File: src/rtl/keypad_scanner_if.sv
// Keypad and consumer signal bundle for keypad_scanner: column drive, row sense and key handshake.
interface keypad_scanner_if;
  logic [3:0] row;
  logic [3:0] col;
  logic [3:0] key_code;
  logic       key_valid;
  logic       key_ready;
  logic       key_drop;

  modport master (
    input  row,
    input  key_ready,
    output col,
    output key_code,
    output key_valid,
    output key_drop
  );

  modport slave (
    output row,
    output key_ready,
    input  col,
    input  key_code,
    input  key_valid,
    input  key_drop
  );
endinterface

File: src/rtl/keypad_scanner.sv
// 4x4 keypad column scanner with press/release debounce and a valid/ready key output register.
// Optional auto-repeat while a key is held is enabled by defining KEYPAD_REPEAT_EN.
module keypad_scanner #(
  parameter int COLS            = 4,
  parameter int ROWS            = 4,
  parameter int SCAN_DIV        = 4,
  parameter int DEBOUNCE_CYCLES = 8,
  parameter int REPEAT_CYCLES   = 64
) (
  input  logic        clk,
  input  logic        reset,
  keypad_scanner_if.master kp
);

  localparam int DW = $clog2(DEBOUNCE_CYCLES + 1);
  localparam int VW = $clog2(SCAN_DIV);
  localparam logic [DW-1:0] DEB_MAX  = DW'(DEBOUNCE_CYCLES);
  localparam logic [VW-1:0] DIV_LAST = VW'(SCAN_DIV - 1);

  generate
    if (COLS != 4 || ROWS != 4 || SCAN_DIV < 2 || DEBOUNCE_CYCLES < 1 || REPEAT_CYCLES < 1) begin : g_bad_params
      $error("keypad_scanner: unsupported parameter set");
    end
  endgenerate

  typedef enum logic [1:0] {SCAN, DEB_PRESS, HELD, DEB_REL} state_t;

  state_t          state_reg, state_next;
  logic [3:0]      col_reg, col_next;
  logic [VW-1:0]   div_reg, div_next;
  logic [DW-1:0]   deb_reg, deb_next;
  logic [1:0]      cidx_reg, cidx_next;
  logic [1:0]      ridx_reg, ridx_next;
  logic [3:0]      code_reg, code_next;
  logic            valid_reg, valid_next;
  logic            drop_reg, drop_next;
  logic            load_req;
  logic            row_hit;
  logic [3:0]      col_rot;
  logic [3:0]      load_code;

`ifdef KEYPAD_REPEAT_EN
  localparam int RW = (REPEAT_CYCLES > 1) ? $clog2(REPEAT_CYCLES) : 1;
  localparam logic [RW-1:0] REP_LAST = RW'(REPEAT_CYCLES - 1);
  logic [RW-1:0]   rep_reg, rep_next;
`endif

  function automatic logic [1:0] onehot_idx(input logic [3:0] v);
    logic [1:0] idx;
    idx = 2'd0;
    for (int i = 3; i >= 0; i--) begin
      if (v[i]) idx = 2'(i);
    end
    return idx;
  endfunction

  assign row_hit   = kp.row[ridx_reg];
  assign col_rot   = {col_reg[2:0], col_reg[3]};
  // Row r at the top of the pad maps to code group 3-r, which is simply ~r in two bits.
  assign load_code = {~ridx_reg, cidx_reg};

  always_comb begin
    state_next = state_reg;
    col_next   = col_reg;
    div_next   = div_reg;
    deb_next   = deb_reg;
    cidx_next  = cidx_reg;
    ridx_next  = ridx_reg;
    code_next  = code_reg;
    valid_next = valid_reg;
    drop_next  = drop_reg;
    load_req   = 1'b0;
`ifdef KEYPAD_REPEAT_EN
    rep_next   = rep_reg;
`endif

    case (state_reg)
      SCAN: begin
        if (div_reg == DIV_LAST) begin
          div_next = '0;
          if (kp.row == 4'b0000) begin
            col_next = col_rot;
          end else begin
            cidx_next  = onehot_idx(col_reg);
            ridx_next  = onehot_idx(kp.row);
            deb_next   = DW'(1);
            state_next = DEB_PRESS;
          end
        end else begin
          div_next = div_reg + VW'(1);
        end
      end
      DEB_PRESS: begin
        if (row_hit) begin
          if (deb_reg == DEB_MAX) begin
            load_req   = 1'b1;
            state_next = HELD;
`ifdef KEYPAD_REPEAT_EN
            rep_next   = '0;
`endif
          end else begin
            deb_next = deb_reg + DW'(1);
          end
        end else begin
          state_next = SCAN;
          col_next   = col_rot;
          div_next   = '0;
        end
      end
      HELD: begin
        if (!row_hit) begin
          state_next = DEB_REL;
          deb_next   = DW'(1);
`ifdef KEYPAD_REPEAT_EN
          rep_next   = '0;
`endif
        end
`ifdef KEYPAD_REPEAT_EN
        else if (rep_reg == REP_LAST) begin
          load_req = 1'b1;
          rep_next = '0;
        end else begin
          rep_next = rep_reg + RW'(1);
        end
`endif
      end
      DEB_REL: begin
        if (row_hit) begin
          state_next = HELD;
        end else if (deb_reg == DEB_MAX) begin
          state_next = SCAN;
          col_next   = col_rot;
          div_next   = '0;
        end else begin
          deb_next = deb_reg + DW'(1);
        end
      end
      default: state_next = SCAN;
    endcase

    // A load is allowed when the register is empty or being emptied this same cycle.
    if (load_req) begin
      if (!valid_reg || kp.key_ready) begin
        code_next  = load_code;
        valid_next = 1'b1;
      end else begin
        drop_next = 1'b1;
      end
    end else if (valid_reg && kp.key_ready) begin
      valid_next = 1'b0;
    end
  end

  always_ff @(posedge clk) begin
    if (reset) begin
      state_reg <= SCAN;
      col_reg   <= 4'b0001;
      div_reg   <= '0;
      deb_reg   <= '0;
      cidx_reg  <= '0;
      ridx_reg  <= '0;
      code_reg  <= '0;
      valid_reg <= 1'b0;
      drop_reg  <= 1'b0;
`ifdef KEYPAD_REPEAT_EN
      rep_reg   <= '0;
`endif
    end else begin
      state_reg <= state_next;
      col_reg   <= col_next;
      div_reg   <= div_next;
      deb_reg   <= deb_next;
      cidx_reg  <= cidx_next;
      ridx_reg  <= ridx_next;
      code_reg  <= code_next;
      valid_reg <= valid_next;
      drop_reg  <= drop_next;
`ifdef KEYPAD_REPEAT_EN
      rep_reg   <= rep_next;
`endif
    end
  end

  assign kp.col       = col_reg;
  assign kp.key_code  = code_reg;
  assign kp.key_valid = valid_reg;
  assign kp.key_drop  = drop_reg;

endmodule

File: src/flat_wrapper.sv
// flat-port wrapper written by rule: the top's interface ports become plain ports
module keypad_scanner_flat 
#(
  parameter int COLS            = 4,
  parameter int ROWS            = 4,
  parameter int SCAN_DIV        = 4,
  parameter int DEBOUNCE_CYCLES = 8,
  parameter int REPEAT_CYCLES   = 64
)
  (clk, reset, kp_row, kp_key_ready, kp_col, kp_key_code, kp_key_valid, kp_key_drop);
  keypad_scanner_if kp_i ();
  input  logic clk;
  input  logic reset;
  input wire logic [$bits(kp_i.row)-1:0] kp_row;
  input wire logic [$bits(kp_i.key_ready)-1:0] kp_key_ready;
  output wire logic [$bits(kp_i.col)-1:0] kp_col;
  output wire logic [$bits(kp_i.key_code)-1:0] kp_key_code;
  output wire logic [$bits(kp_i.key_valid)-1:0] kp_key_valid;
  output wire logic [$bits(kp_i.key_drop)-1:0] kp_key_drop;
  assign kp_i.row = kp_row;
  assign kp_i.key_ready = kp_key_ready;
  assign kp_col = kp_i.col;
  assign kp_key_code = kp_i.key_code;
  assign kp_key_valid = kp_i.key_valid;
  assign kp_key_drop = kp_i.key_drop;
  keypad_scanner #(.COLS(COLS), .ROWS(ROWS), .SCAN_DIV(SCAN_DIV), .DEBOUNCE_CYCLES(DEBOUNCE_CYCLES), .REPEAT_CYCLES(REPEAT_CYCLES)) u_core (.clk(clk), .reset(reset), .kp(kp_i));
endmodule
File: config.mk
export PLATFORM = ihp-sg13g2
export DESIGN_NAME = keypad_scanner_flat
export DESIGN_NICKNAME = d
export VERILOG_FILES = /design/src/rtl/keypad_scanner_if.sv /design/src/rtl/keypad_scanner.sv /design/src/flat_wrapper.sv
export SDC_FILE = /design/constraint.sdc
export NUM_CORES = 1
export LEC_CHECK = 0
export ABC_AREA = 1
export BUFFER_PORTS_ARGS = -buffer_cell sg13g2_buf_2
export CAP_MARGIN = 20
export CORE_AREA = 18 18 81 84
export CTS_CLUSTER_DIAMETER = 100
export DETAILED_ROUTE_END_ITERATION = 6
export DIE_AREA = 0 0 99 102
export HOLD_SLACK_MARGIN = 0.06
export PLACE_DENSITY = 0.82
export SETUP_SLACK_MARGIN = 0.05
export SYNTH_ARGS = -nofsm -noshare
export SYNTH_HDL_FRONTEND = slang
export SYNTH_SLANG_ARGS = --single-unit
File: constraint.sdc
create_clock -name clk -period 2.4 [get_ports clk]
set_input_delay 0.36 -clock clk [delete_from_list [all_inputs] [get_ports clk]]
set_output_delay 0.36 -clock clk [all_outputs]
set_load 0.005 [all_outputs]
File: ihp-sg13g2_excerpts/config.mk
# Excerpt of ihp-sg13g2/config.mk
# A value set with ?= is a default, which the design's own settings replace.
export DONT_USE_CELLS += \
sg13g2_lgcp_1 \
sg13g2_sighold \
sg13g2_slgcp_1 \
sg13g2_dfrbp_2
export IO_PLACER_V ?= Metal2
export IO_PLACER_H ?= Metal3
export MIN_ROUTING_LAYER    ?= Metal2
export MAX_ROUTING_LAYER    ?= Metal5
File: ihp-sg13g2_excerpts/tech.lef
# Excerpt of ihp-sg13g2/lef/sg13g2_tech.lef
LAYER Metal2
  TYPE ROUTING ;
  DIRECTION VERTICAL ;
  PITCH 0.48 ;
  WIDTH 0.20 ;
END Metal2
LAYER Metal3
  TYPE ROUTING ;
  DIRECTION HORIZONTAL ;
  PITCH 0.42 ;
  WIDTH 0.20 ;
END Metal3
LAYER Metal4
  TYPE ROUTING ;
  DIRECTION VERTICAL ;
  PITCH 0.48 ;
  WIDTH 0.20 ;
END Metal4
LAYER Metal5
  TYPE ROUTING ;
  DIRECTION HORIZONTAL ;
  PITCH 0.42 ;
  WIDTH 0.20 ;
END Metal5
# Excerpt of ihp-sg13g2/lef/sg13g2_stdcell.lef
SITE CoreSite
  CLASS CORE ;
  SIZE 0.48 BY 3.78 ;
END CoreSite
File: ihp-sg13g2_excerpts/setRC.tcl
# Excerpt of ihp-sg13g2/setRC.tcl
# Resistance in kohm and capacitance in pF, per um of wire. Final timing uses extracted values instead.
set_layer_rc -layer Metal2 -resistance 2.53519E-03 -capacitance 1.69121E-04
set_layer_rc -layer Metal3 -resistance 1.54329E-03 -capacitance 1.82832E-04
set_layer_rc -layer Metal4 -resistance 6.31424E-04 -capacitance 1.66454E-04
set_layer_rc -layer Metal5 -resistance 6.84051E-04 -capacitance 8.57431E-05
set_wire_rc -signal -resistance 2.07259E-03 -capacitance 1.73072E-04
set_wire_rc -clock -resistance 2.48603E-03 -capacitance 1.44812E-04
File: ihp-sg13g2_excerpts/cells.lib
/* Excerpt of the cell library that the flow read, with its values unchanged. It holds, for a
   selection of cell families, the type with the most instances after synthesis of run 1. It also
   covers part of the worst setup path after synthesis of run 1. Some of that path's arcs have their
   delay table, with only the index points near the path's slews and loads. Of an arc's conditions,
   only those that set its delay on the path are kept. The other tables are samples, cut to their
   first index points. Other cells, attributes and tables are omitted. */
/* ihp-sg13g2/lib/sg13g2_stdcell_typ_1p20V_25C.lib */
library (sg13g2_stdcell_typ_1p20V_25C) {
  delay_model : table_lookup;
  capacitive_load_unit (1,pf);
  leakage_power_unit : "1pW";
  time_unit : "1ns";
  voltage_unit : "1V";
  nom_temperature : 25;
  nom_voltage : 1.2;
  operating_conditions (sg13g2_stdcell_typ_1p20V_25C) {
    process : 1;
    temperature : 25;
    voltage : 1.2;
  }
  lu_table_template (TIMING_DELAY_7x7ds1) {
    variable_1 : input_net_transition;
    variable_2 : total_output_net_capacitance;
  }
  power_lut_template (passive_POWER_7x1ds1) {
    variable_1 : input_transition_time;
  }
  cell (sg13g2_a21oi_1) {
    area : 9.072;
    cell_leakage_power : 114.477;
    pin (Y) {
      direction : "output";
      function : "!((A1*A2)+B1)";
      max_capacitance : 0.3;
    }
    pin (A1) {
      direction : "input";
      capacitance : 0.00301392;
    }
    pin (A2) {
      direction : "input";
      capacitance : 0.00304949;
    }
    pin (B1) {
      direction : "input";
      capacitance : 0.00287829;
    }
  }
  cell (sg13g2_a21oi_2) {
    area : 14.5152;
    pin (Y) {
      direction : "output";
      function : "!((A1*A2)+B1)";
      max_capacitance : 0.6;
      timing () {
        related_pin : "B1";
        timing_sense : negative_unate;
        timing_type : combinational;
        when : "(A1 * !A2)";
        cell_rise (TIMING_DELAY_7x7ds1) {
          index_1 ("0.0186, 0.0966, 0.174");
          index_2 ("0.001, 0.0468, 0.078");
          values ( \
            "0.0401992, 0.177198, 0.267732", \
            "0.0660543, 0.212434, 0.303201", \
            "0.0811689, 0.246335, 0.338157" \
          );
        }
      }
    }
    pin (A1) {
      direction : "input";
      capacitance : 0.00581304;
    }
    pin (A2) {
      direction : "input";
      capacitance : 0.00608028;
    }
    pin (B1) {
      direction : "input";
      capacitance : 0.00564011;
    }
  }
  cell (sg13g2_dfrbpq_1) {
    area : 48.9888;
    cell_leakage_power : 510.516;
    pin (Q) {
      direction : "output";
      function : "IQ";
      max_capacitance : 0.3;
    }
    pin (CLK) {
      direction : "input";
      capacitance : 0.00276968;
      internal_power () {
        rise_power (passive_POWER_7x1ds1) {
          index_1 ("0.0186, 0.0966, 0.174");
          values ( \
            "0.0110468, 0.0106605, 0.0106869" \
          );
        }
      }
    }
    pin (D) {
      direction : "input";
      capacitance : 0.00141962;
    }
    pin (RESET_B) {
      direction : "input";
      capacitance : 0.00508666;
    }
    ff (IQ,IQN) {
      clear : "RESET_B'";
      clocked_on : "CLK";
      next_state : "D";
    }
  }
  cell (sg13g2_inv_1) {
    area : 5.4432;
    cell_leakage_power : 63.0032;
    pin (Y) {
      direction : "output";
      function : "!(A)";
      max_capacitance : 0.3;
    }
    pin (A) {
      direction : "input";
      capacitance : 0.00286745;
    }
  }
  cell (sg13g2_nand2_1) {
    area : 7.2576;
    cell_leakage_power : 81.2456;
    pin (Y) {
      direction : "output";
      function : "!(A*B)";
      max_capacitance : 0.3;
      timing () {
        related_pin : "A";
        timing_sense : negative_unate;
        timing_type : combinational;
        cell_rise (TIMING_DELAY_7x7ds1) {
          index_1 ("0.0186, 0.0966");
          index_2 ("0.001, 0.0234");
          values ( \
            "0.022718, 0.0868603", \
            "0.0437056, 0.129513" \
          );
        }
      }
    }
    pin (A) {
      direction : "input";
      capacitance : 0.00288593;
    }
    pin (B) {
      direction : "input";
      capacitance : 0.00297812;
    }
  }
  cell (sg13g2_nor2_1) {
    area : 7.2576;
    cell_leakage_power : 82.9235;
    pin (Y) {
      direction : "output";
      function : "!(A+B)";
      max_capacitance : 0.3;
    }
    pin (A) {
      direction : "input";
      capacitance : 0.00304068;
    }
    pin (B) {
      direction : "input";
      capacitance : 0.00291906;
    }
  }
  cell (sg13g2_nor2_2) {
    area : 10.8864;
    pin (Y) {
      direction : "output";
      function : "!(A+B)";
      max_capacitance : 0.3;
      timing () {
        related_pin : "B";
        timing_sense : negative_unate;
        timing_type : combinational;
        cell_rise (TIMING_DELAY_7x7ds1) {
          index_1 ("0.0186, 0.0966, 0.174");
          index_2 ("0.001, 0.0234, 0.039");
          values ( \
            "0.0310609, 0.0993172, 0.144975", \
            "0.0515849, 0.133242, 0.179925", \
            "0.062146, 0.161613, 0.212425" \
          );
        }
      }
    }
    pin (A) {
      direction : "input";
      capacitance : 0.00580332;
    }
    pin (B) {
      direction : "input";
      capacitance : 0.00560432;
    }
  }
  cell (sg13g2_o21ai_1) {
    area : 9.072;
    pin (Y) {
      direction : "output";
      function : "!((A1+A2)*B1)";
      max_capacitance : 0.3;
      timing () {
        related_pin : "A2";
        timing_sense : negative_unate;
        timing_type : combinational;
        cell_fall (TIMING_DELAY_7x7ds1) {
          index_1 ("0.0186, 0.0966");
          index_2 ("0.001, 0.0234");
          values ( \
            "0.0393224, 0.133673", \
            "0.0625656, 0.168741" \
          );
        }
      }
    }
    pin (A1) {
      direction : "input";
      capacitance : 0.00337155;
    }
    pin (A2) {
      direction : "input";
      capacitance : 0.0033406;
    }
    pin (B1) {
      direction : "input";
      capacitance : 0.00320963;
    }
  }
}
-- Cells and area after synthesis of run 1, for the excerpt's cell types
- cells by type (library cell ; number ; total area (um^2)):
    dfrbpq_1 ; 22 ; 1077.8
    nand2_1 ; 22 ; 159.7
    inv_1 ; 16 ; 87.1
    a21oi_1 ; 15 ; 136.1
    nor2_1 ; 14 ; 101.6
    o21ai_1 ; 10 ; 90.7
    nor2_2 ; 6 ; 65.3
    a21oi_2 ; 4 ; 58.1
    other types (17) ; 45 ; 491.7
    total ; 154 ; 2268.0

-- Worst setup path after synthesis of run 1, arc by arc
No wires, ideal clock.
- path kind: input port to flip-flop
- arrival at the input port: 0.3600 ns
- arcs (library cell ; pins ; edges ; slew at the input (ns) ; load (pF) ; cell delay (ns)):
    nand2_1 ; B -> Y ; fall -> rise ; 0.0000 ; 0.0031 ; 0.0260
    nand3_1 ; B -> Y ; rise -> fall ; 0.0350 ; 0.0084 ; 0.1040
    nand2_2 ; B -> Y ; fall -> rise ; 0.0936 ; 0.0151 ; 0.0737
    o21ai_1 ; A2 -> Y ; rise -> fall ; 0.0568 ; 0.0083 ; 0.0834
    nor2_2 ; B -> Y ; fall -> rise ; 0.0698 ; 0.0057 ; 0.0606
    nand2_2 ; A -> Y ; rise -> fall ; 0.0506 ; 0.0256 ; 0.0949
    nand2_1 ; A -> Y ; fall -> rise ; 0.0902 ; 0.0057 ; 0.0596
    nand2_2 ; A -> Y ; rise -> fall ; 0.0472 ; 0.0055 ; 0.0461
    a21oi_2 ; B1 -> Y ; fall -> rise ; 0.0355 ; 0.0014 ; 0.0470
- data arrival time: 0.9552 ns
- data required time: 2.2784 ns
- slack: 1.3232 ns

==> flow_summary.yaml, run 1 <==
setup_path:
  rr_worst_depth: 8
  critPathRequiredTime_ns: 2.47
  cpPeakStageDelay_ns: 0.31
  path_max_fanout: 7
  critPathTopFamily: "simple AND/OR/NAND/NOR gates"
  r2r_start: "u_core.state_reg[0]"
  critPathMostFrequentCell: "nor2_2"
  cp_num_buf_inv: 2
  critPathArrivalTime_ns: 1.24
  crit_type: "flop to flop"
  crit_chain: "inv_4, nor2_2, nand3_1, nor2_2, nand2_2, inv_2, o21ai_1, a21oi_1"
  cp-end-kind: "flop"
  worstSetupStartpointType: "flop"
  crit_slowest_cell: "dfrbpq_1"
  r2r_end: "u_core.kp.key_code[3]"
  r2r_slack_ns: 1.23
floorplanning:
  start_util_pct: 56.6
  core-area_um2: 4010
  die_h_um: 102
  ios: 17
  tapCellCount: 0
  die_w_um: 99
  die-area_um2: 10100
  rows: 17
global_routing:
  grt_pass1_wl_mm: 6.01
  antenna_found_initial: 0
  grt_max_degree: 9
  track_usage_pct: 5.45
  grt_pass1_vias: 1015
  grt_overflow: 0
worst_hold_path:
  hold_path.class: "flop to flop"
  holdPathEnd: "u_core.kp.key_code[1]"
  whs_path_depth: 2
  min_from: "u_core.kp.key_code[1]"
clock_network:
  clock_sinks: 22
  ctsResizeCount: 0
  htreeDepth: 2
  path_clk_slew_ns: 0.07
  clk_path_buf_depth: 2
  cts_buffers: 5
  postCtsSetupBuffers: 0
  cts_root_buffer: "buf_2"
  cts_hold_buf: 0
  clock_latency_ns: 0.20
  cts_tree: "built"
synthesis:
  synth_comb_area_leader: "simple AND/OR/NAND/NOR gates"
  synth_mux_area_share_pct: 0
  syn_area_um2: 2270
  synth-seq-cells: 22
  ys_seq_area_share_pct: 47.5
  yosys.cell_types.count: 25
  yosysWarningCount: 1
  synthXorXnorAreaFrac_pct: 0
  synth.top_cell.area_share_pct: 47.5
  netlist_instances: 154
  synth_compound_area_share_pct: 13.1
  synth_area_leader_cell: "dfrbpq_1"
  netlist_top_cells_area: "dfrbpq_1 48%, nand2_1 7.0%, a21oi_1 6.0%, nand2_2 4.8%, nor2_1 4.5%"
  avgSynthCellArea_um2: 14.7
  yosys.area_share.simple_pct: 32.4
drt:
  viasPerCell: 5.39
  wl_metal3_mm: 1.48
  drtPass1Iterations: 4
  ant_nets: 0
  wl_metal2_mm: 2.14
  metal4_length_um: 109
  via_count: 1067
  drc: 0
  finalWirelength_mm: 3.73
  post_drt_wl_per_cell_um: 18.8
  drt_iter0_markers: 76
timing:
  setup-violations-final: 0
  tightest_slew_ns: 0.206
  finClkSkew_ns: 0.0103
  drv_fanout: 0
  fmax_ghz: 0.857
  finalHoldViolations: 0
  whs_ns: 0.299
  finalCritPeriodShare_pct: 48.6
  setup_slack_ns: 1.23
  min_period_ns: 1.17
  max_slew_margin_pct: 91.8
  rsz0062_at_grt: "false"
  finalMaxSlewViolations: 0
  tns_ns: 0
power_and_ir_drop:
  clkPwrFrac_pct: 17.6
  leakagePower_nw: 96.6
  p_int_uw: 574
  power.net_switching_uw: 133
  comb_power_share_pct: 9.4
  finalPower_uw: 707
  netSwitchingFraction_pct: 18.8
  sequentialPowerShare_pct: 73.0
  irDropWorstVdd_mv: 3.73
  power-per-cell-area_nw_per_um2: 270
outcome:
  status: "finished clean"
cells_and_area:
  most-common-layout-cells: "22 x nand2_1, 22 x dfrbpq_1, 22 x tiehi"
  area_growth_pct: 15.5
  nNetsFinal: 205
  fillers: 214
  n_antenna_cell: 0
  layout-drive-gt1-share_pct: 27.3
flow_run:
  max_cap_viol_count: 0
place:
  dp_hpwl_mm: 2.99
  place_congestion: 0.475
  dp_slack_ns: 1.12
  port_buffers: 16
## power groups by stage
stage / Sequential [mW] / Combinational [mW] / Clock [mW]
2_1_floorplan: 0.524 / 0.0488 / 0
4_1_cts: 0.516 / 0.0653 / 0.129
3_3_place_gp: 0.525 / 0.0620 / 0
3_5_place_dp: 0.526 / 0.0649 / 0
6_report: 0.516 / 0.0664 / 0.125
5_1_grt: 0.516 / 0.0741 / 0.144
## cell usage after synthesis
library cell  instances
nor2_2                6
nand2b_1              4
nand3_1               9
inv_1                16
nor3_2                5
nand2_1              22
nor2b_1               1
a21o_1                1
inv_4                 3
buf_2                 1
nand4_1               1
inv_2                 2
a21oi_1              15
nor4_2                1
nand2b_2              1
nor2_1               14
a21oi_2               4
nor2b_2               1
dfrbpq_1             22
nor3_1                2
or3_1                 1
buf_1                 1
nand2_2              10
o21ai_1              10
tiehi                 1
## layer usage
metal	track usage [%]	share of wire, %	vias up
Metal1	-	-	581
Metal2	15.2	57	464
Metal3	7.40	40	22
Metal4	0	2.9	0
Metal5	0	0	-
## worst max path at each step
| stage | start | to | slack [ns] | depth (start not counted) |
|---|---|---|---|---|
| 2_1_floorplan | kp_row[1] | u_core.deb_reg[1] | 1.32 | 9 |
| 3_3_place_gp | kp_row[1] | u_core.kp.key_code[2] | 1.16 | 9 |
| 3_5_place_dp | kp_row[3] | u_core.deb_reg[1] | 1.12 | 10 |
| 4_1_cts | u_core.state_reg[0] | u_core.kp.key_code[3] | 1.23 | 8 |
| 5_1_grt | u_core.state_reg[0] | u_core.kp.key_code[3] | 1.12 | 8 |
| 6_report | u_core.state_reg[0] | u_core.kp.key_code[3] | 1.23 | 8 |
## final cells by class
type	count	area (um^2)	area share, %
repair buffers	18	160	6.09
tie cells	22	160	6.09
inverters	21	134	5.12
clock inverters	2	10.9	0.416
clock buffers	5	45.4	1.73
flip-flops and latches	22	1080	41.1
multi-input cells	108	1030	39.4
## cells by family (layout without fill, tap and decap cells)
group | after synthesis | in the layout
AO/OA/AOI/OAI | 30 | 30
buffers and inverters | 23 | 46
flip-flops | 22 | 22
other | 1 | 22
AND/OR/NAND/NOR | 78 | 78
## metrics by stage
stage                     utilization [%]  cell area, um^2  cells
final                                65.3             2620    198
after global routing                 65.3             2620    198
after CTS                            65.3             2620    198
after detailed placement             63.9             2560    191
after global placement               63.9             2560    191
after floorplan                         -             2420    175
## worst reg2reg max path: cells and delay by family, from the launching register on
family / cells / stage delay (ns)
simple gates: 4 / 0.45
flops: 1 / 0.31
buf+inv: 2 / 0.15
compound gates: 2 / 0.13
No activity file was read; power rests on OpenSTA's default activity.
==> inputs of run 2 (changes only) <==
--- a/config.mk
+++ b/config.mk
@@ -5,15 +5,14 @@
 export SDC_FILE = /design/constraint.sdc
 export NUM_CORES = 1
 export LEC_CHECK = 0
-export ABC_AREA = 1
+export ABC_AREA = 0
 export BUFFER_PORTS_ARGS = -buffer_cell sg13g2_buf_2
 export CAP_MARGIN = 20
-export CORE_AREA = 18 18 81 84
+export CORE_UTILIZATION = 57
 export CTS_CLUSTER_DIAMETER = 100
 export DETAILED_ROUTE_END_ITERATION = 6
-export DIE_AREA = 0 0 99 102
 export HOLD_SLACK_MARGIN = 0.06
-export PLACE_DENSITY = 0.82
+export PLACE_DENSITY = 0.8
 export SETUP_SLACK_MARGIN = 0.05
 export SYNTH_ARGS = -nofsm -noshare
 export SYNTH_HDL_FRONTEND = slang
==> constraint.sdc (replaced) <==
create_clock -name clk -period 1.1 [get_ports clk]
set_input_delay 0.165 -clock clk [delete_from_list [all_inputs] [get_ports clk]]
set_output_delay 0.165 -clock clk [all_outputs]
set_load 0.005 [all_outputs]
==> run 2 against run 1 <==
  * The run now ends with negative setup slack unresolved
  * Power up 110%
  * Cell area grew 10%
  * Maximum frequency up 1.9%
  * Clock power is 110% higher
  * Sequential power up 110%
  * Register-to-register slack lost 1.3 ns
  * Cell count rose by 6.1%
  * Setup slack worse by 1.3 ns
  * Critical path type unchanged
  * Critical endpoint is now u_core.deb_reg[1]
  * Largest cell class is now multi-input combinational cells
==> flow_summary.yaml, run 2 <==
outcome:
  status: "complete, but fails checks"
  violations: "negative setup slack"
synthesis:
  yosys.cell_types.count: 29
  yosys_most_used_dff: "dfrbpq_1"
  avgSynthCellArea_um2: 16.4
  synth_most_common_cell: "dfrbpq_1"
  synth_common_cells: "22 x dfrbpq_1, 11 x nand2_1, 11 x nor2b_1, 9 x inv_1, 9 x nand2b_1"
  synth_area_leader_cell: "dfrbpq_1"
  synth-seq-cells: 22
  synth.top_cell.area_share_pct: 47.3
  ys_seq_area_share_pct: 47.3
  netlist_top_cells_area: "dfrbpq_1 47%, mux2_1 6.4%, nor2b_1 4.4%, nand2b_1 3.6%, nand2_1 3.5%"
  yosysWarningCount: 1
  syn_area_um2: 2280
  netlist_instances: 139
clock_network:
  cts_root_buffer: "buf_2"
  cts_hold_buf: 0
  path_clk_slew_ns: 0.07
  clock_sinks: 22
  clock_latency_ns: 0.20
  htreeDepth: 2
  clk_path_buf_depth: 2
  cts_buffers: 5
  cts_tree: "built"
floorplanning:
  die-area_um2: 9640
  core-area_um2: 3800
  rows: 16
  ios: 17
  die_w_um: 98.2
  start_util_pct: 59.9
  tapCellCount: 0
  die_h_um: 98.2
place:
  dp_hpwl_mm: 3.06
  port_buffers: 16
  dp_cells: 190
  place_congestion: 0.472
global_routing:
  antenna_found_initial: 0
  track_usage_pct: 6.31
  grt_max_degree: 9
  grt_pass1_vias: 1152
  grt_pass1_wl_mm: 6.65
  grt_overflow: 0
drt:
  wl_metal2_mm: 2.15
  wl_metal3_mm: 1.76
  drc: 0
  via_count: 1158
  post_drt_wl_per_cell_um: 19.3
  finalWirelength_mm: 4.05
  drt_iter0_markers: 75
  ant_nets: 0
  drtPass1Iterations: 4
  viasPerCell: 5.51
  highest_layer: "Metal5"
  metal4_length_um: 134
power_and_ir_drop:
  sequentialPowerShare_pct: 73.3
  leakagePower_nw: 75.4
  finalPower_mw: 1.51
  irDropWorstVdd_mv: 5.33
  power-per-cell-area_nw_per_um2: 523
  comb_power_share_pct: 9.3
  clkPwrFrac_pct: 17.5
  netSwitchingFraction_pct: 16.6
  p_int_mw: 1.26
  power.net_switching_uw: 250
setup_path:
  cpPeakStageDelay_ns: 0.31
  worstSetupStartpointType: "flop"
  crit_chain: "mux4_1, buf_1, buf_1, nor3_1, nor4_2, a21o_1"
  crit_type: "flop to flop"
  crit_slowest_cell: "mux4_1"
  critPathArrivalTime_ns: 1.23
  critPathMostFrequentCell: "buf_1"
  critPathRequiredTime_ns: 1.19
  path_max_fanout: 5
  critPathTopFamily: "multiplexers"
  cp_num_buf_inv: 2
  cp-end-kind: "flop"
cells_and_area:
  layout-drive-gt1-share_pct: 21.4
  most-common-layout-cells: "27 x buf_2, 24 x buf_1, 22 x tiehi"
  area_growth_pct: 26.6
  nNetsFinal: 217
  final_common_cell: "buf_2"
  finalNonFillerCells: 210
  n_antenna_cell: 0
timing:
  finalHoldViolations: 0
  setup-violations-final: 10
  drv_fanout: 0
  tns_ns: -0.228
  fmax_ghz: 0.873
  finClkSkew_ns: 0.00746
  min_period_ns: 1.14
  tightest_slew_ns: 0.265
  setup_slack_ns: -0.0449
  finalMaxSlewViolations: 0
  whs_ns: 0.159
  rsz0062_at_grt: "true"
  max_slew_margin_pct: 89.4
  finalCritPeriodShare_pct: 104
flow_run:
  max_cap_viol_count: 0
worst_hold_path:
  hold_path.class: "input pin to flop"
run 2: changes by cell type in the layout (fill, tap and decap cells not counted), sizes merged, moves of 8 or more:
cell | before | now
a21oi | 19 | 8
buf | 23 | 53
inv | 23 | 12
mux2 | 0 | 8
nand2 | 32 | 11
nor2 | 20 | 8
nor2b | 2 | 11
run 2: power groups by stage:
| stage | Sequential (mW) | Clock, mW | Combinational [mW] |
|---|---|---|---|
| CTS | 1.10 | 0.268 | 0.126 |
| detailed placement | 1.12 | 0 | 0.119 |
| finish | 1.10 | 0.263 | 0.140 |
| global route | 1.10 | 0.301 | 0.155 |
| floorplan | 1.12 | 0 | 0.0851 |
| global placement | 1.12 | 0 | 0.115 |
run 2: what timing repair did:
| action | in CTS | in global routing |
|---|---|---|
| setup endpoints to repair | 14 | 18 |
| setup buffers | 7 | 6 |
| pin swaps | 5 | 8 |
| gates resized for setup | 3 | 14 |
| cloned | 0 | 0 |
run 2: worst register-to-register path, delay by kind of cell (launching register included):
kind | cells | stage delay, ns
buf+inv | 2 | 0.19
compound gates | 1 | 0.11
mux | 1 | 0.31
simple gates | 2 | 0.19
flops | 1 | 0.23
run 2: final timing paths:
check | start | end | slack [ns] | depth (start not counted)
max | u_core.ridx_reg[0] | u_core.deb_reg[1] | -0.04 | 6
min | reset | u_core.ridx_reg[0] | 0.16 | 2
max reg2reg | u_core.ridx_reg[0] | u_core.deb_reg[1] | -0.04 | 6
min reg2reg | u_core.div_reg[1] | u_core.div_reg[1] | 0.31 | 2
run 2: logic make-up (layout without fill, tap and decap cells):
family	count (synthesis)	after routing	share of synthesized area, %
AOI/OAI and AO/OA	21	21	9.32
xor gates and xnor gates	2	2	1.27
buffers and inverters	15	65	5.90
DFF	22	22	47.3
muxes	9	9	8.05
other	1	22	0.319
and+or+nand+nor	69	69	27.8
run 2: metal layers:
metal | up-vias | track usage [%]
Metal1 | 614 | -
Metal2 | 512 | 16.9
Metal3 | 30 | 9.36
Metal4 | 2 | 0
Metal5 | - | 0
run 2: final cells by class:
class                      instances  area [um^2]
multi-input combinational        101         1110
sequential                        22         1080
fill                             166          920
timing repair buffer              48          412
tie                               22          160
inverter                          10         59.9
clock buffer                       5         45.4
clock inverter                     2         10.9
run 2: per-stage QoR:
stage          util, %  worst slack [ns]  area (um^2)
2_1_floorplan        -          -0.00699         2430
3_3_place_gp      69.5           -0.0297         2640
3_5_place_dp      69.5           -0.0651         2640
4_1_cts           72.9           -0.0173         2770
5_1_grt           75.8            -0.139         2880
6_report          75.8           -0.0449         2880
==> inputs of run 3 (changes only) <==
--- a/config.mk
+++ b/config.mk
@@ -8,11 +8,12 @@
 export ABC_AREA = 0
 export BUFFER_PORTS_ARGS = -buffer_cell sg13g2_buf_2
 export CAP_MARGIN = 20
-export CORE_UTILIZATION = 57
+export CORE_UTILIZATION = 52
 export CTS_CLUSTER_DIAMETER = 100
 export DETAILED_ROUTE_END_ITERATION = 6
 export HOLD_SLACK_MARGIN = 0.06
-export PLACE_DENSITY = 0.8
+export PLACE_DENSITY = 0.77
+export RECOVER_POWER = 50
 export SETUP_SLACK_MARGIN = 0.05
 export SYNTH_ARGS = -nofsm -noshare
 export SYNTH_HDL_FRONTEND = slang
==> constraint.sdc (replaced) <==
create_clock -name clk -period 1 [get_ports clk]
set_input_delay 0.15 -clock clk [delete_from_list [all_inputs] [get_ports clk]]
set_output_delay 0.15 -clock clk [all_outputs]
set_load 0.005 [all_outputs]
==> run 3 against run 2 <==
  * The flow still finishes with violations (negative setup slack)
  * Global-route usage decreased by 0.25 points
  * Maximum frequency decreased by 1.9%
  * Cell count increased by 5.2%
  * Clock power increased by 20%
  * First-iteration DRC count increased by 37%
  * Die area increased by 6.1%
  * Cell area increased by 3.0%
  * Critical path depth decreased by 1
  * Combinational power increased by 23%
  * Wire length increased by 13%
  * Sequential power increased by 10%
  * Critical endpoint is now u_core.kp.col[1]
  * Largest power group unchanged
==> flow_summary.yaml, run 3 (synthesis results as in run 2) <==
power_and_ir_drop:
  power.net_switching_uw: 302
  power-per-cell-area_nw_per_um2: 573
  leakagePower_nw: 90.0
  irDropWorstVdd_mv: 5.42
  p_int_mw: 1.40
  clkPwrFrac_pct: 18.6
  sequentialPowerShare_pct: 71.3
  netSwitchingFraction_pct: 17.7
  comb_power_share_pct: 10.1
global_routing:
  grt_overflow: 0
  antenna_found_initial: 0
  grt_pass1_wl_mm: 6.94
  grt_pass1_vias: 1124
  track_usage_pct: 6.07
  grt_max_degree: 9
timing:
  whs_ns: 0.208
  tightest_slew_ns: 0.179
  finalCritPeriodShare_pct: 117
  drv_fanout: 0
  tns_ns: -1.52
  fmax_ghz: 0.857
  setup_slack_ns: -0.167
  setup-violations-final: 14
  finalHoldViolations: 0
  rsz0062_at_grt: "true"
  finalMaxSlewViolations: 0
  min_period_ns: 1.17
  finClkSkew_ns: 0.0121
  max_slew_margin_pct: 92.8
drt:
  metal4_length_um: 271
  via_count: 1215
  wl_metal3_mm: 1.65
  post_drt_wl_per_cell_um: 20.6
  viasPerCell: 5.50
  drc: 0
  drtPass1Iterations: 4
  wl_metal2_mm: 2.64
  finalWirelength_mm: 4.56
  ant_nets: 0
  drt_iter0_markers: 103
place:
  dp_hpwl_mm: 3.27
  port_buffers: 16
  dp_cells: 202
  place_congestion: 0.470
  placed_area_um2: 2750
clock_network:
  clock_sinks: 22
  cts_buffers: 5
  clk_path_buf_depth: 2
  htreeDepth: 2
  cts_hold_buf: 0
  clock_latency_ns: 0.20
  path_clk_slew_ns: 0.07
  cts_tree: "built"
  cts_root_buffer: "buf_2"
cells_and_area:
  final_cell_area_um2: 2970
  layout-drive-gt1-share_pct: 19.9
  final_util_pct: 70.3
  n_antenna_cell: 0
  most-common-layout-cells: "44 x buf_1, 22 x tiehi, 19 x dfrbpq_1"
  area_growth_pct: 30.4
  nNetsFinal: 227
  final_common_cell: "buf_1"
  finalNonFillerCells: 221
outcome:
  status: "complete, but fails checks"
  violations: "negative setup slack"
setup_path:
  path_max_fanout: 5
  worstSetupStartpointType: "flop"
  critPathArrivalTime_ns: 1.26
  cp-end-kind: "flop"
  critPathRequiredTime_ns: 1.10
  r2r_slack_ns: -0.17
  crit_type: "flop to flop"
floorplanning:
  rows: 17
  die-area_um2: 10200
  start_util_pct: 53.9
  ios: 17
  die_h_um: 101
  tapCellCount: 0
  die_w_um: 101
  core-area_um2: 4230
flow_run:
  max_cap_viol_count: 0
worst_hold_path:
  hold_path.class: "input pin to flop"
[run 3: changes by cell type in the layout (fill, tap and decap cells not counted), sizes merged]
cell	delta
buf	+11
[run 3: final cells by class]
type | count | area, um^2
Fill cell | 220 | 1260
Multi-Input combinational cell | 101 | 1140
Sequential cell | 22 | 1080
Timing Repair Buffer | 58 | 459
Tie cell | 22 | 160
Inverter | 10 | 59.9
Clock buffer | 6 | 52.6
Clock inverter | 2 | 10.9
[run 3: critical path, stage by stage, from the launching register on]
cell      delay, ns
dfrbpq_2       0.24
mux4_1         0.31
buf_1          0.11
o21ai_1        0.10
buf_2          0.13
mux2_1         0.17
[run 3: what timing repair did]
action / in CTS / in global routing
hold endpoints to repair: 0 / 0
setup buffers: 7 / 6
pin swaps: 8 / 3
resized for setup: 6 / 14
endpoints found under the setup margin: 18 / 21
[run 3: path summary, 6_finish.rpt]
kind,startpoint,to,cells past startpoint
min reg2reg,u_core.kp.key_code[3],u_core.kp.key_code[3],2
max reg2reg,u_core.ridx_reg[0],u_core.kp.col[1],5
min,kp_key_ready,u_core.kp.key_valid,3
max,u_core.ridx_reg[0],u_core.kp.col[1],5
[run 3: per-stage QoR]
| step | total power [mW] | setup slack (ns) |
|---|---|---|
| 5_1_grt | 1.76 | -0.237 |
| 4_1_cts | 1.69 | -0.101 |
| 2_1_floorplan | 1.33 | -0.107 |
| 3_3_place_gp | 1.37 | -0.0843 |
| 6_report | 1.70 | -0.167 |
| 3_5_place_dp | 1.38 | -0.139 |
[run 3: power by group through the flow]
stage	logic (mW)	clock network, mW	registers (mW)
after floorplan	0.0947	0	1.24
after detailed placement	0.144	0	1.24
after global routing	0.185	0.362	1.21
final	0.172	0.316	1.21
after global placement	0.138	0	1.23
after CTS	0.154	0.322	1.21
[run 3: layer usage]
metal	GRT usage (%)	part of all wire, %
Metal5	0	0
Metal2	18.2	58
Metal4	0	5.9
Metal3	7.57	36
